--- src/rtl/eth_rx_pkg.sv ---
// eth_rx_pkg: shared types and constants for the MII receive framer.
// Holds the FSM state enum, error codes, CRC-32 constants and a nibble CRC step.
package eth_rx_pkg;

  typedef enum logic [1:0] {
    S_IDLE,
    S_PRE,
    S_DATA,
    S_DROP
  } rx_state_e;

  localparam logic [1:0] ERR_CRC   = 2'd0;
  localparam logic [1:0] ERR_ODD   = 2'd1;
  localparam logic [1:0] ERR_LONG  = 2'd2;
  localparam logic [1:0] ERR_SHORT = 2'd3;

  localparam logic [31:0] CRC_POLY    = 32'hEDB8_8320;
  localparam logic [31:0] CRC_INIT    = 32'hFFFF_FFFF;
  localparam logic [31:0] CRC_RESIDUE = 32'hDEBB_20E3;

  localparam logic [3:0] NIB_PRE = 4'h5;
  localparam logic [3:0] NIB_SFD = 4'hD;

  // Reflected CRC-32 advanced by one nibble, bit 0 first.
  function automatic logic [31:0] crc32_nib(
    input logic [31:0] crc,
    input logic [3:0]  d
  );
    logic [31:0] c;
    c = crc;
    for (int i = 0; i < 4; i++) begin
      if (c[0] ^ d[i]) c = (c >> 1) ^ CRC_POLY;
      else             c = c >> 1;
    end
    return c;
  endfunction

endpackage

--- src/rtl/mii_rx_crc32.sv ---
// mii_rx_crc32: nibble-wide reflected CRC-32 register with residue match.
// Ports: eth_rx_clk, rst (async high), clr_i, en_i, nib_i[3:0], match_o.
module mii_rx_crc32
  import eth_rx_pkg::*;
(
  input  logic       eth_rx_clk,
  input  logic       rst,
  input  logic       clr_i,
  input  logic       en_i,
  input  logic [3:0] nib_i,
  output logic       match_o
);

  logic [31:0] crc_q;
  logic [31:0] crc_d;

  always_comb begin
    crc_d = crc_q;
    if (clr_i)     crc_d = CRC_INIT;
    else if (en_i) crc_d = crc32_nib(crc_q, nib_i);
  end

  always_ff @(posedge eth_rx_clk or posedge rst) begin
    if (rst) crc_q <= CRC_INIT;
    else     crc_q <= crc_d;
  end

  assign match_o = (crc_q == CRC_RESIDUE);

endmodule

--- src/rtl/eth_mii_rx.sv ---
// eth_mii_rx: MII receive framer. Preamble/SFD detect, byte assembly, FCS strip.
// In: eth_rx_clk, rst, eth_rx_dv, eth_rx_data[3:0]. Out: rx_byte[7:0],
// rx_byte_valid, rx_sof, rx_eof, rx_frame_ok, rx_err_code[1:0], rx_byte_cnt[15:0].
// Macro ETH_RX_CRC_CHECK_EN builds the FCS checker (err code 0).
module eth_mii_rx
  import eth_rx_pkg::*;
#(
  parameter int unsigned PRE_MIN_NIBBLES = 7,
  parameter int unsigned MAX_BYTES       = 1518
) (
  input  logic        eth_rx_clk,
  input  logic        rst,
  input  logic        eth_rx_dv,
  input  logic [3:0]  eth_rx_data,
  output logic [7:0]  rx_byte,
  output logic        rx_byte_valid,
  output logic        rx_sof,
  output logic        rx_eof,
  output logic        rx_frame_ok,
  output logic [1:0]  rx_err_code,
  output logic [15:0] rx_byte_cnt
);

  localparam logic [3:0]  PRE_MIN = PRE_MIN_NIBBLES[3:0];
  localparam logic [15:0] MAX_B   = MAX_BYTES[15:0];

  rx_state_e   state_q, state_d;
  logic        dv_prev_q;
  logic [3:0]  pre_cnt_q, pre_cnt_d;
  logic        phase_q, phase_d;
  logic [3:0]  lo_q, lo_d;
  logic [7:0]  dl_q [4];
  logic [7:0]  dl_d [4];
  logic [2:0]  dl_cnt_q, dl_cnt_d;
  logic [15:0] bcnt_q, bcnt_d;
  logic        sof_pend_q, sof_pend_d;
  logic        long_q, long_d;

  logic [7:0]  byte_q, byte_d;
  logic        valid_q, valid_d;
  logic        sof_q, sof_d;
  logic        eof_q, eof_d;
  logic        ok_q, ok_d;
  logic [1:0]  err_q, err_d;
  logic [15:0] cnt_q, cnt_d;

  logic [7:0]  new_byte;
  logic [15:0] pay_cnt;
  logic [15:0] bcnt_inc;

`ifdef ETH_RX_CRC_CHECK_EN
  logic crc_clr;
  logic crc_en;
  logic crc_match;

  mii_rx_crc32 u_crc (
    .eth_rx_clk (eth_rx_clk),
    .rst        (rst),
    .clr_i      (crc_clr),
    .en_i       (crc_en),
    .nib_i      (eth_rx_data),
    .match_o    (crc_match)
  );
`endif

  assign new_byte = {eth_rx_data, lo_q};
  assign pay_cnt  = (bcnt_q < 16'd4) ? 16'd0 : bcnt_q - 16'd4;
  assign bcnt_inc = (bcnt_q == 16'hFFFF) ? bcnt_q : bcnt_q + 16'd1;

  always_comb begin
    state_d    = state_q;
    pre_cnt_d  = pre_cnt_q;
    phase_d    = phase_q;
    lo_d       = lo_q;
    dl_d       = dl_q;
    dl_cnt_d   = dl_cnt_q;
    bcnt_d     = bcnt_q;
    sof_pend_d = sof_pend_q;
    long_d     = long_q;
    byte_d     = byte_q;
    valid_d    = 1'b0;
    sof_d      = 1'b0;
    eof_d      = 1'b0;
    ok_d       = ok_q;
    err_d      = err_q;
    cnt_d      = cnt_q;
`ifdef ETH_RX_CRC_CHECK_EN
    crc_clr    = 1'b0;
    crc_en     = 1'b0;
`endif
    unique case (state_q)
      S_IDLE: begin
        // The first nibble after a dv rising edge counts as preamble.
        if (eth_rx_dv && !dv_prev_q) begin
          long_d = 1'b0;
          if (eth_rx_data == NIB_PRE) begin
            state_d   = S_PRE;
            pre_cnt_d = 4'd1;
          end else begin
            state_d = S_DROP;
          end
        end
      end
      S_PRE: begin
        if (!eth_rx_dv) begin
          state_d = S_IDLE;
        end else if (eth_rx_data == NIB_PRE) begin
          if (pre_cnt_q != 4'hF) pre_cnt_d = pre_cnt_q + 4'd1;
        end else if (eth_rx_data == NIB_SFD && pre_cnt_q >= PRE_MIN) begin
          state_d    = S_DATA;
          phase_d    = 1'b0;
          dl_cnt_d   = 3'd0;
          bcnt_d     = 16'd0;
          sof_pend_d = 1'b1;
`ifdef ETH_RX_CRC_CHECK_EN
          crc_clr    = 1'b1;
`endif
        end else begin
          state_d = S_DROP;
        end
      end
      S_DATA: begin
        if (!eth_rx_dv) begin
          state_d = S_IDLE;
          eof_d   = 1'b1;
          cnt_d   = pay_cnt;
          ok_d    = 1'b0;
          err_d   = ERR_CRC;
          if (phase_q) begin
            err_d = ERR_ODD;
          end else if (bcnt_q < 16'd5) begin
            err_d = ERR_SHORT;
`ifdef ETH_RX_CRC_CHECK_EN
          end else if (!crc_match) begin
            err_d = ERR_CRC;
`endif
          end else begin
            ok_d = 1'b1;
          end
        end else begin
`ifdef ETH_RX_CRC_CHECK_EN
          crc_en = 1'b1;
`endif
          if (!phase_q) begin
            lo_d    = eth_rx_data;
            phase_d = 1'b1;
          end else begin
            phase_d = 1'b0;
            bcnt_d  = bcnt_inc;
            if (bcnt_q == MAX_B) begin
              state_d = S_DROP;
              long_d  = 1'b1;
            end else begin
              dl_d[0] = new_byte;
              for (int i = 1; i < 4; i++) dl_d[i] = dl_q[i-1];
              // Line full: the oldest byte is payload, not FCS.
              if (dl_cnt_q == 3'd4) begin
                byte_d     = dl_q[3];
                valid_d    = 1'b1;
                sof_d      = sof_pend_q;
                sof_pend_d = 1'b0;
              end else begin
                dl_cnt_d = dl_cnt_q + 3'd1;
              end
            end
          end
        end
      end
      S_DROP: begin
        if (!eth_rx_dv) begin
          state_d = S_IDLE;
          if (long_q) begin
            eof_d = 1'b1;
            ok_d  = 1'b0;
            err_d = ERR_LONG;
            cnt_d = pay_cnt;
          end
        end
      end
    endcase
  end

  always_ff @(posedge eth_rx_clk or posedge rst) begin
    if (rst) begin
      state_q    <= S_IDLE;
      dv_prev_q  <= 1'b1;
      pre_cnt_q  <= 4'd0;
      phase_q    <= 1'b0;
      lo_q       <= 4'd0;
      for (int i = 0; i < 4; i++) dl_q[i] <= 8'd0;
      dl_cnt_q   <= 3'd0;
      bcnt_q     <= 16'd0;
      sof_pend_q <= 1'b0;
      long_q     <= 1'b0;
      byte_q     <= 8'd0;
      valid_q    <= 1'b0;
      sof_q      <= 1'b0;
      eof_q      <= 1'b0;
      ok_q       <= 1'b0;
      err_q      <= 2'd0;
      cnt_q      <= 16'd0;
    end else begin
      state_q    <= state_d;
      dv_prev_q  <= eth_rx_dv;
      pre_cnt_q  <= pre_cnt_d;
      phase_q    <= phase_d;
      lo_q       <= lo_d;
      dl_q       <= dl_d;
      dl_cnt_q   <= dl_cnt_d;
      bcnt_q     <= bcnt_d;
      sof_pend_q <= sof_pend_d;
      long_q     <= long_d;
      byte_q     <= byte_d;
      valid_q    <= valid_d;
      sof_q      <= sof_d;
      eof_q      <= eof_d;
      ok_q       <= ok_d;
      err_q      <= err_d;
      cnt_q      <= cnt_d;
    end
  end

  assign rx_byte       = byte_q;
  assign rx_byte_valid = valid_q;
  assign rx_sof        = sof_q;
  assign rx_eof        = eof_q;
  assign rx_frame_ok   = ok_q;
  assign rx_err_code   = err_q;
  assign rx_byte_cnt   = cnt_q;

endmodule

--- config.mk ---
export PLATFORM = asap7
export DESIGN_NAME = eth_mii_rx
export DESIGN_NICKNAME = d
export VERILOG_FILES = /design/src/rtl/eth_rx_pkg.sv /design/src/rtl/mii_rx_crc32.sv /design/src/rtl/eth_mii_rx.sv
export SDC_FILE = /design/constraint.sdc
export NUM_CORES = 1
export LEC_CHECK = 0
export BUFFER_PORTS_ARGS = -buffer_cell BUFx2_ASAP7_75t_R
export CAP_MARGIN = 30
export CORE_ASPECT_RATIO = 0.7
export CORE_MARGIN = 3
export CORE_UTILIZATION = 66
export CORNER = WC
export DETAILED_ROUTE_END_ITERATION = 7
export PLACE_DENSITY = 0.88
export SKIP_LAST_GASP = 1
export SLEW_MARGIN = 20
export SYNTH_ARGS = -nofsm -noshare
export SYNTH_HDL_FRONTEND = slang
export SYNTH_SLANG_ARGS = --single-unit
--- constraint.sdc ---
# times in ps, capacitances in fF
create_clock -name eth_rx_clk -period 1080 [get_ports eth_rx_clk]
set_input_delay 108 -clock eth_rx_clk [delete_from_list [all_inputs] [get_ports eth_rx_clk]]
set_output_delay 108 -clock eth_rx_clk [all_outputs]
set_load 5 [all_outputs]
==> key figures, run 1 <==
Power and ir drop
  • Static Leakage: 762 nW
  • Worst ir drop on vdd: 1170 uV
  • P per Cell Area: 4150 mW/mm^2

Detailed routing
  • # DRC: 0
  • Wire length per cell: 1.99 microns
  • Initial drt markers: 200
  • Antenna Violating Nets Remaining: 0
  • Drt first pass iters: 5
  • Routed WL: roughly 1300 microns
  • Via density: 7.40
  • DR vias: between 4,000 and 5,000

Floorplan
  • Die Ht: roughly 15 microns
  • DIE WIDTH: 18.8 microns
  • Row count: 32
  • IO Pins: 37
  • Starting Density: 0.684
  • Die footprint: 280 sq um
  • Core Region: between 100 and 150 sq um

Placed design
  • Gpl congestion: 0.562
  • Hpwl dp: 995 microns
  • IO Port Bufs: 36

Synthesis
  • Post-synthesis adder-cell area fraction: 0
  • YS warnings: 1
  • Synth Instances: 499
  • FF+latch count, synth: 95
  • Compound-Gate Fraction of Synth Area: 0.246
  • Register area share after synthesis: 0.478
  • Main combinational cell family by area after synthesis: compound AO/OA/AOI/OAI gates
  • Xor and xnor fraction of the mapped netlist area: 0.0234
  • Simple-gate area share of the yosys netlist: 0.169
  • Synth unique cells: 37
  • Synth Area per Inst: 0.151 sq um
  • Netlist Area Pre-Place: 75.4 sq um

Setup path
  • CP top delay family: buffers and inverters
  • Kind of critical path: register to register
  • CP Cell Sequence: INVx1 > AOI21x1 > BUFx2 > INVx1 > AO21x1 > OAI22x1
  • Worst setup EP type: register
  • Reg2Reg Depth: 6
  • CP Depth: 6
  • CP max stage cell: DFFASRHQNx1
  • Worst Setup EP: rx_byte_cnt[0]
  • FF-to-FF Start: state_q[0]
  • R2r setup slk: 404 ps
  • CP most frequent cell: INVx1
  • CP Max Fanout: 19
  • Worst r2r dst: rx_byte_cnt[0]
  • Crit path launch type: register
  • WP data arrival: roughly 740 ps
  • Worst EP required: 1141 ps
  • CP bufs+invs: 3
  • Max stage delay on crit path: 165 ps
  • CP Launch Point: state_q[0]

Job
  • Max-cap violations: 0

Timing
  • Final Max Tran Viols: 0
  • Max-slew headroom: 0.254
  • Min Hold Slack: 36.5 ps
  • Fmax: 1480 MHz
  • Hold Vio Cnt, Final: 0
  • Minimum clock period: roughly 680 ps
  • Crit share post-route: 0.626
  • Final TNS setup: 0 ps
  • Unrepaired setup endpoints after global routing: no
  • Worst slew pin tran: 239 ps
  • Max Clock Skew: 8.01 ps
  • Final setup violation count: 0

Clocking
  • CTS buffer count: 9
  • CTS resizes: 0
  • TritonCTS Sinks: 95
  • Setup bufs post-CTS: 0
  • Number of hold buffers added after cts: 0
  • Skew-Pair Late Insertion Delay: 97 ps
  • Htree depth: 3
  • TritonCTS clock tree: done
  • Clock Path Buffers: 2
  • Root buffer cell: BUFx4
  • Worst-path clk slew: 45 ps

Global routing
  • First-pass GRT wire length: around 2200 microns
  • GRT overflow: 0
  • Largest net degree at the start of global routing: 66
  • Total track usage: 0.0581
  • Vias in the first global route: 4,273

Status
  • Status: completed

Cells and area
  • Share of cells above drive strength 1: 0.256
  • Nets: slightly above 600
  • Area growth syn-to-layout: 9.65%
  • Commonest cells after routing, fill and taps aside: DFFASRHQNx1, TIEHIx1, INVx1
  • Fillers: roughly 540
  • Diode count: 0

Worst hold path
  • Hold Startpoint: eth_rx_dv
  • Min-delay worst type: input port to register
  • Number of cells on the worst hold path: 1
-- worst min path at each step --
stage               slack (ps)              to
CTS                         36       dv_prev_q
global route                32       dv_prev_q
floorplan                   79     dl_cnt_q[2]
global placement            81     dl_cnt_q[2]
finish                      36       dv_prev_q
detailed placement          83  rx_byte_cnt[8]
-- worst reg2reg max path, stage delays in order (launching register included) --
cell         delay [ps]
DFFASRHQNx1         165
INVx1                97
AOI21x1              28
BUFx2                99
INVx1                83
AO21x1              121
OAI22x1              49
-- area by class of cell --
class                   instances  area, sq um  area share
clock buffers                  11         1.27      0.0153
clock inverters                 5        0.685     0.00829
inverters                      60         2.67      0.0323
multi-input cells             300         33.1       0.400
flip-flops and latches         95         36.0       0.436
well taps                      64         1.87      0.0226
tie cells                      95         4.16      0.0503
repair buffers                 40         2.92      0.0353
-- cell usage after synthesis --
| master | instances | share of area |
|---|---|---|
| DFFASRHQNx1 | 95 | 0.48 |
| INVx1 | 60 | 0.035 |
| OA21x2 | 51 | 0.069 |
| AOI21x1 | 50 | 0.077 |
| BUFx2 | 28 | 0.027 |
| AND3x1 | 24 | 0.028 |
| OAI22x1 | 23 | 0.044 |
| NAND2x1 | 17 | 0.020 |
| AND4x1 | 15 | 0.020 |
| AND2x2 | 13 | 0.015 |
| NOR2x1 | 12 | 0.014 |
| OR2x2 | 12 | 0.014 |
| AO32x1 | 10 | 0.015 |
| OR3x1 | 10 | 0.012 |
| OR4x1 | 10 | 0.014 |
| BUFx3 | 9 | 0.010 |
| XNOR2x2 | 9 | 0.019 |
| OAI21x1 | 8 | 0.012 |
| AO21x1 | 7 | 0.0081 |
| OR5x1 | 6 | 0.0093 |
| OA211x2 | 5 | 0.0077 |
| AND5x1 | 3 | 0.0046 |
| BUFx4f | 3 | 0.0046 |
| BUFx6f | 3 | 0.0058 |
| AOI211x1 | 2 | 0.0046 |
| NAND3x1 | 2 | 0.0043 |
| XOR2x2 | 2 | 0.0043 |
| AND2x4 | 1 | 0.0019 |
| AND5x2 | 1 | 0.0039 |
| AO221x1 | 1 | 0.0019 |
| AO22x1 | 1 | 0.0017 |
| NAND2x2 | 1 | 0.0019 |
| NOR3x1 | 1 | 0.0021 |
| NOR3x2 | 1 | 0.0039 |
| OA31x2 | 1 | 0.0029 |
| OR4x2 | 1 | 0.0015 |
| TIEHIx1 | 1 | 0.00058 |
-- layer usage --
layer,track usage,wire length (microns)
M2,0.154,536
M6,0,0
M3,0.0995,601
M7,0,0
M4,0.0238,182
M5,0.00849,14
-- sequential cells by signal (all words and copies together) (netlist names), 2 cells and up --
register     flops
dl_q            32
bcnt_q          16
rx_byte_cnt     16
rx_byte          8
lo_q             4
pre_cnt_q        4
dl_cnt_q         3
rx_err_code      2
state_q          2
-- metrics by stage --
step           power (mW)  instance area, sq um   util  setup WS (ps)  cells
6_report            0.343                  82.6  0.751            404    670
5_1_grt             0.356                  82.6  0.751            382    670
4_1_cts             0.344                  82.6  0.751            421    670
3_5_place_dp        0.299                  80.7  0.733            427    654
3_3_place_gp        0.295                  80.7  0.733            433    654
2_1_floorplan       0.282                  79.5      -            393    593
-- where the power goes --
| group | switching [mW] | internal (mW) | total (mW) |
|---|---|---|---|
| sequential | 0.0311 | 0.116 | 0.148 |
| clock | 0.0279 | 0.0189 | 0.0468 |
| combinational | 0.0796 | 0.0684 | 0.149 |
-- cell families after synthesis --
group | Yosys count
xor+xnor | 11
compound gates | 159
other cells | 1
flops | 95
simple gates | 130
buf+inv | 103
No activity file was read; power rests on OpenSTA's default activity.
==> run 2, diff against run 1 <==
CORE_UTILIZATION = 55   (was 66)
PLACE_DENSITY = 0.78   (was 0.88)
clock period = 600 ps   (was 1080 ps; I/O delays follow)
==> key figures, run 2 (same netlist as run 1, synthesis figures left out) <==
Setup path
  • Kind of critical path: register to register (unchanged)
  • Worst setup EP type: register (unchanged)
  • Crit path launch type: register (unchanged)
  • CP Max Fanout: 9 (was 19)
  • Worst EP required: 669 ps (was 1141 ps)
  • WP data arrival: 597 ps (was 737 ps)

Cells and area
  • Diode count: 0 (unchanged)
  • Fillers: 659 (was 544)
  • Area growth syn-to-layout: 12.2% (was 9.65%)
  • Commonest cells after routing, fill and taps aside: DFFASRHQNx1, TIEHIx1, INVx1 (unchanged)
  • Footprint of the multi-input gates: 33.1 sq um (unchanged)
  • Nets: 629 (was 608)
  • Reg with most FFs: dl_q (unchanged)
  • Max reg flops: 32 (unchanged)
  • Reg area: 36.0 sq um (unchanged)
  • Share of cells above drive strength 1: 0.280 (was 0.256)

Floorplan
  • Die Ht: 15.8 microns (was 14.9 microns)
  • IO Pins: 37 (unchanged)
  • Die footprint: 316 sq um (was 280 sq um)
  • DIE WIDTH: 20.0 microns (was 18.8 microns)
  • Core Region: 132 sq um (was 110 sq um)
  • Row count: 35 (was 32)
  • Starting Density: 0.572 (was 0.684)

Detailed routing
  • Routed WL: 1420 microns (was 1330 microns)
  • Initial drt markers: 165 (was 200)
  • Via density: 7.37 (was 7.40)
  • Antenna Violating Nets Remaining: 0 (unchanged)
  • Wire length per cell: 2.04 microns (was 1.99 microns)
  • DR vias: 5,127 (was 4,961)
  • # DRC: 0 (unchanged)
  • Drt first pass iters: 4 (was 5)

Power and ir drop
  • Static Leakage: 798 nW (was 762 nW)
  • Worst ir drop on vdd: 2200 uV (was 1170 uV)
  • P per Cell Area: 7370 mW/mm^2 (was 4150 mW/mm^2)
  • Design Power: 0.623 mW (was 0.343 mW)

Global routing
  • Largest net degree at the start of global routing: 72 (was 66)
  • First-pass GRT wire length: 2310 microns (was 2200 microns)
  • Total track usage: 0.0539 (was 0.0581)
  • GRT overflow: 0 (unchanged)
  • Vias in the first global route: 4,450 (was 4,273)

Timing
  • Fmax: 1890 MHz (was 1480 MHz)
  • Max-slew headroom: 0.228 (was 0.254)
  • Crit share post-route: 0.880 (was 0.626)
  • Minimum clock period: 528 ps (was 676 ps)
  • Max Clock Skew: 7.63 ps (was 8.01 ps)
  • Final Max Tran Viols: 0 (unchanged)
  • Final TNS setup: 0 ps (unchanged)
  • Hold Vio Cnt, Final: 0 (unchanged)
  • Final setup violation count: 0 (unchanged)
  • Worst slew pin tran: 247 ps (was 239 ps)
  • Unrepaired setup endpoints after global routing: no (unchanged)

Clocking
  • Setup bufs post-CTS: 0 (unchanged)
  • Root buffer cell: BUFx4 (unchanged)
  • Worst-path clk slew: 40 ps (was 45 ps)
  • Htree depth: 3 (unchanged)
  • CTS buffer count: 9 (unchanged)
  • TritonCTS clock tree: done (unchanged)
  • Clock Path Buffers: 2 (unchanged)
  • TritonCTS Sinks: 95 (unchanged)
  • Skew-Pair Late Insertion Delay: 96 ps (was 97 ps)

Status
  • Status: completed (unchanged)

Placed design
  • Hpwl dp: 1040 microns (was 995 microns)
  • IO Port Bufs: 36 (unchanged)
  • Gpl congestion: 0.551 (was 0.562)

Job
  • Max-cap violations: 0 (unchanged)

Worst hold path
  • Min-delay worst type: input port to register (unchanged)
-- run 2: layout make-up --
cell class              instances  share of cell area
flip-flops and latches         95               0.426
multi-input cells             300               0.391
repair buffers                 61              0.0586
tie cells                      95              0.0491
inverters                      60              0.0316
well taps                      70              0.0241
clock buffers                  11              0.0153
clock inverters                 4             0.00414
-- run 2: critical path, cell delays in order (launching register included) --
cell and delay (ps):
DFFASRHQNx1 138, OR5x1 103, NOR3x2 63, NAND2x1 61
AND3x1 83, AO32x1 51
-- run 2: power breakdown --
group          switching, mW  internal [mW]  leakage (nW)
sequential            0.0479          0.210           239
clock                 0.0488         0.0338          28.1
combinational          0.154          0.128           531
total                  0.251          0.371           798
-- run 2: routing by layer --
metal	GRT usage	routed length (microns)	share of wire	vias to the layer above
M4	0.0141	162	0.11	25
M5	0.00996	18	0.013	0
M7	0	0	0	-
M3	0.0945	635	0.45	365
M1	-	-	-	1878
M2	0.144	600	0.42	2859
M6	0	0	0	0
-- run 2: timing repair --
action	in CTS	in global routing
hold endpoints to repair	8	18
hold buffers	5	2
gates resized for setup	0	0
-- run 2: per-stage QoR --
stage / utilization / hold WS (ps) / worst slack [ps] / std cells / area, sq um
2_1_floorplan: - / 41.1 / 110 / 593 / 79.5
3_3_place_gp: 0.621 / 82.1 / 85.9 / 672 / 81.8
3_5_place_dp: 0.621 / 82.7 / 82.4 / 672 / 81.8
4_1_cts: 0.636 / 17.5 / 75.0 / 692 / 83.8
5_1_grt: 0.642 / 13.8 / 52.5 / 696 / 84.5
6_report: 0.642 / 19.7 / 71.8 / 696 / 84.5
-- run 2: path summary, 6_finish.rpt --
path | from | end | slack (ps) | cells after the start
hold / removal | eth_rx_dv | dv_prev_q | 20 | 2
setup reg to reg | bcnt_q[0] | bcnt_q[8] | 72 | 5
setup / recovery | bcnt_q[0] | bcnt_q[8] | 72 | 5
min in group asynchronous | rst | rx_byte[4] | 26 | 4
hold reg to reg | dl_q[24] | dl_q[16] | 76 | 1
max in group asynchronous | rst | rx_byte_cnt[2] | 399 | 6
==> run 3, diff against run 2 <==
CORE_UTILIZATION = 40   (was 55)
PLACE_DENSITY = default   (was 0.78)
==> key figures, run 3 (same netlist as run 1, synthesis figures left out) <==
Timing
  • Unrepaired setup endpoints after global routing: no (unchanged)
  • Fmax: 1890 MHz (about the same)
  • Worst slew pin tran: 190 ps (was 247 ps)
  • Crit share post-route: 0.882 (was 0.880)
  • Hold Vio Cnt, Final: 0 (unchanged)
  • Final TNS setup: 0 ps (unchanged)
  • Final setup violation count: 0 (unchanged)
  • Max-slew headroom: 0.408 (was 0.228)
  • Minimum clock period: 529 ps (was 528 ps)
  • Final Max Tran Viols: 0 (unchanged)
  • Max Clock Skew: 8.26 ps (was 7.63 ps)

Clocking
  • Skew-Pair Late Insertion Delay: 100 ps (was 96 ps)
  • Worst-path clk slew: 48 ps (was 40 ps)
  • Htree depth: 3 (unchanged)
  • TritonCTS clock tree: done (unchanged)
  • CTS buffer count: 9 (unchanged)
  • Root buffer cell: BUFx4 (unchanged)
  • Clock Path Buffers: 2 (unchanged)
  • TritonCTS Sinks: 95 (unchanged)

Floorplan
  • Die Ht: 17.5 microns (was 15.8 microns)
  • DIE WIDTH: 22.4 microns (was 20.0 microns)
  • Starting Density: 0.416 (was 0.572)
  • Die footprint: 392 sq um (was 316 sq um)
  • Core Region: 181 sq um (was 132 sq um)
  • Row count: 41 (was 35)
  • IO Pins: 37 (unchanged)

Global routing
  • First-pass GRT wire length: 2340 microns (was 2310 microns)
  • Vias in the first global route: 4,307 (was 4,450)
  • Largest net degree at the start of global routing: 64 (was 72)
  • Total track usage: 0.0454 (was 0.0539)
  • GRT overflow: 0 (unchanged)

Cells and area
  • Nets: 630 (was 629)
  • Fillers: 943 (was 659)
  • Layout Utilization: 0.473 (was 0.642)
  • Max reg flops: 32 (unchanged)
  • Reg area: 36.0 sq um (unchanged)
  • Post-route cell area: 85.7 sq um (was 84.5 sq um)
  • Share of cells above drive strength 1: 0.282 (was 0.280)
  • Footprint of the multi-input gates: 33.1 sq um (unchanged)
  • Diode count: 0 (unchanged)
  • Area growth syn-to-layout: 13.7% (was 12.2%)
  • Reg with most FFs: dl_q (unchanged)
  • Commonest cells after routing, fill and taps aside: DFFASRHQNx1, TIEHIx1, BUFx2 (was DFFASRHQNx1, TIEHIx1, INVx1)

Worst hold path
  • Min-delay worst type: input port to register (unchanged)
  • Hold Startpoint: eth_rx_dv (unchanged)

Setup path
  • Worst setup EP type: register (unchanged)
  • Max stage delay on crit path: 154 ps (was 138 ps)
  • CP max stage cell: DFFASRHQNx1 (unchanged)
  • Kind of critical path: register to register (unchanged)
  • CP top delay family: flip-flops (was simple AND/OR/NAND/NOR gates)
  • CP Max Fanout: 32 (was 9)
  • Crit path launch type: register (unchanged)
  • CP Launch Point: bcnt_q[6] (was bcnt_q[0])
  • Worst EP required: 665 ps (was 669 ps)
  • CP Cell Sequence: NOR3x1 > AND5x2 > AO21x1 > BUFx2 > OA21x2 > AOI21x1 (was OR5x1 > NOR3x2 > NAND2x1 > AND3x1 > AO32x1)
  • WP data arrival: 594 ps (was 597 ps)
  • FF-to-FF Start: bcnt_q[6] (was bcnt_q[0])
  • CP bufs+invs: 1 (was 0)

Power and ir drop
  • Sw Ratio: 0.405 (was 0.403)
  • Worst ir drop on vdd: 3010 uV (was 2200 uV)
  • Gate power share: 0.452 (was 0.454)
  • Switching power total: 0.254 mW (was 0.251 mW)
  • Static Leakage: 800 nW (was 798 nW)
  • Clock Power Share: 0.142 (was 0.133)
  • Design Power: 0.627 mW (was 0.623 mW)
  • Reg power frac: 0.406 (was 0.414)
  • P per Cell Area: 7310 mW/mm^2 (was 7370 mW/mm^2)
  • Internal: 0.372 mW (was 0.371 mW)

Detailed routing
  • Via density: 7.02 (was 7.37)
  • M3 routed WL: 608 microns (was 635 microns)
  • Routed M2 length: 705 microns (was 600 microns)
  • Routed WL: 1450 microns (was 1420 microns)
  • DR vias: 4,981 (was 5,127)
  • Initial drt markers: 138 (was 165)
  • Wire length per cell: 2.04 microns (about the same)
  • Antenna Violating Nets Remaining: 0 (unchanged)
  • # DRC: 0 (unchanged)
  • M4 routed WL: 118 microns (was 162 microns)
  • Drt first pass iters: 4 (unchanged)

Placed design
  • DP Area: 82.2 sq um (was 81.8 sq um)
  • IO Port Bufs: 36 (unchanged)
  • Hpwl dp: 1060 microns (was 1040 microns)
  • Gpl congestion: 0.543 (was 0.551)

Status
  • Status: completed (unchanged)

Job
  • Max-cap violations: 0 (unchanged)
[run 3: cell type report]
type                       count  share of cell area
sequential                    95               0.420
multi-input combinational    300               0.386
timing repair buffer          62              0.0578
tie                           95              0.0485
inverter                      60              0.0311
tap                           82              0.0279
clock buffer                  11              0.0148
clock inverter                 5              0.0138
[run 3: final timing paths]
check / to / slack [ps] / cells after the start
max in group asynchronous: phase_q / 416 / 6
max reg2reg: dl_q[7] / 71 / 6
min reg2reg: dl_q[4] / 77 / 1
max: dl_q[7] / 71 / 6
min in group asynchronous: rx_frame_ok / 19 / 4
min: dv_prev_q / 17 / 2
[run 3: what timing repair did]
action                                 4_1_cts  5_1_grt
endpoints found under the hold margin        9       12
resized for setup                            0        0
hold buffers                                 5        2
setup buffers                                0        0
[run 3: per-layer routing]
layer | part of all wire | track usage
M7 | 0 | 0
M5 | 0.011 | 0.00855
M4 | 0.081 | 0.0163
M6 | 0 | 0
M2 | 0.49 | 0.123
M3 | 0.42 | 0.0744
[run 3: worst register-to-register path, stage by stage (launching register included)]
cell and delay [ps]:
DFFASRHQNx1 154, NOR3x1 61, AND5x2 69, AO21x1 40, BUFx2 82, OA21x2 70
AOI21x1 20
[run 3: power by group through the flow]
stage | combinational (mW) | sequential, mW | clock [mW]
2_1_floorplan | 0.257 | 0.250 | 0
3_3_place_gp | 0.281 | 0.259 | 0
3_5_place_dp | 0.284 | 0.260 | 0
4_1_cts | 0.285 | 0.255 | 0.0906
5_1_grt | 0.300 | 0.259 | 0.0958
6_report | 0.283 | 0.255 | 0.0889
[run 3: metrics by stage]
stage / hold slack (ps) / setup slack, ps / std cells
detailed placement: 82.7 / 86.4 / 685
floorplan: 41.1 / 110 / 593
global route: 10.1 / 53.3 / 710
CTS: 10.3 / 74.3 / 706
finish: 16.6 / 70.9 / 710
global placement: 81.3 / 91.8 / 685
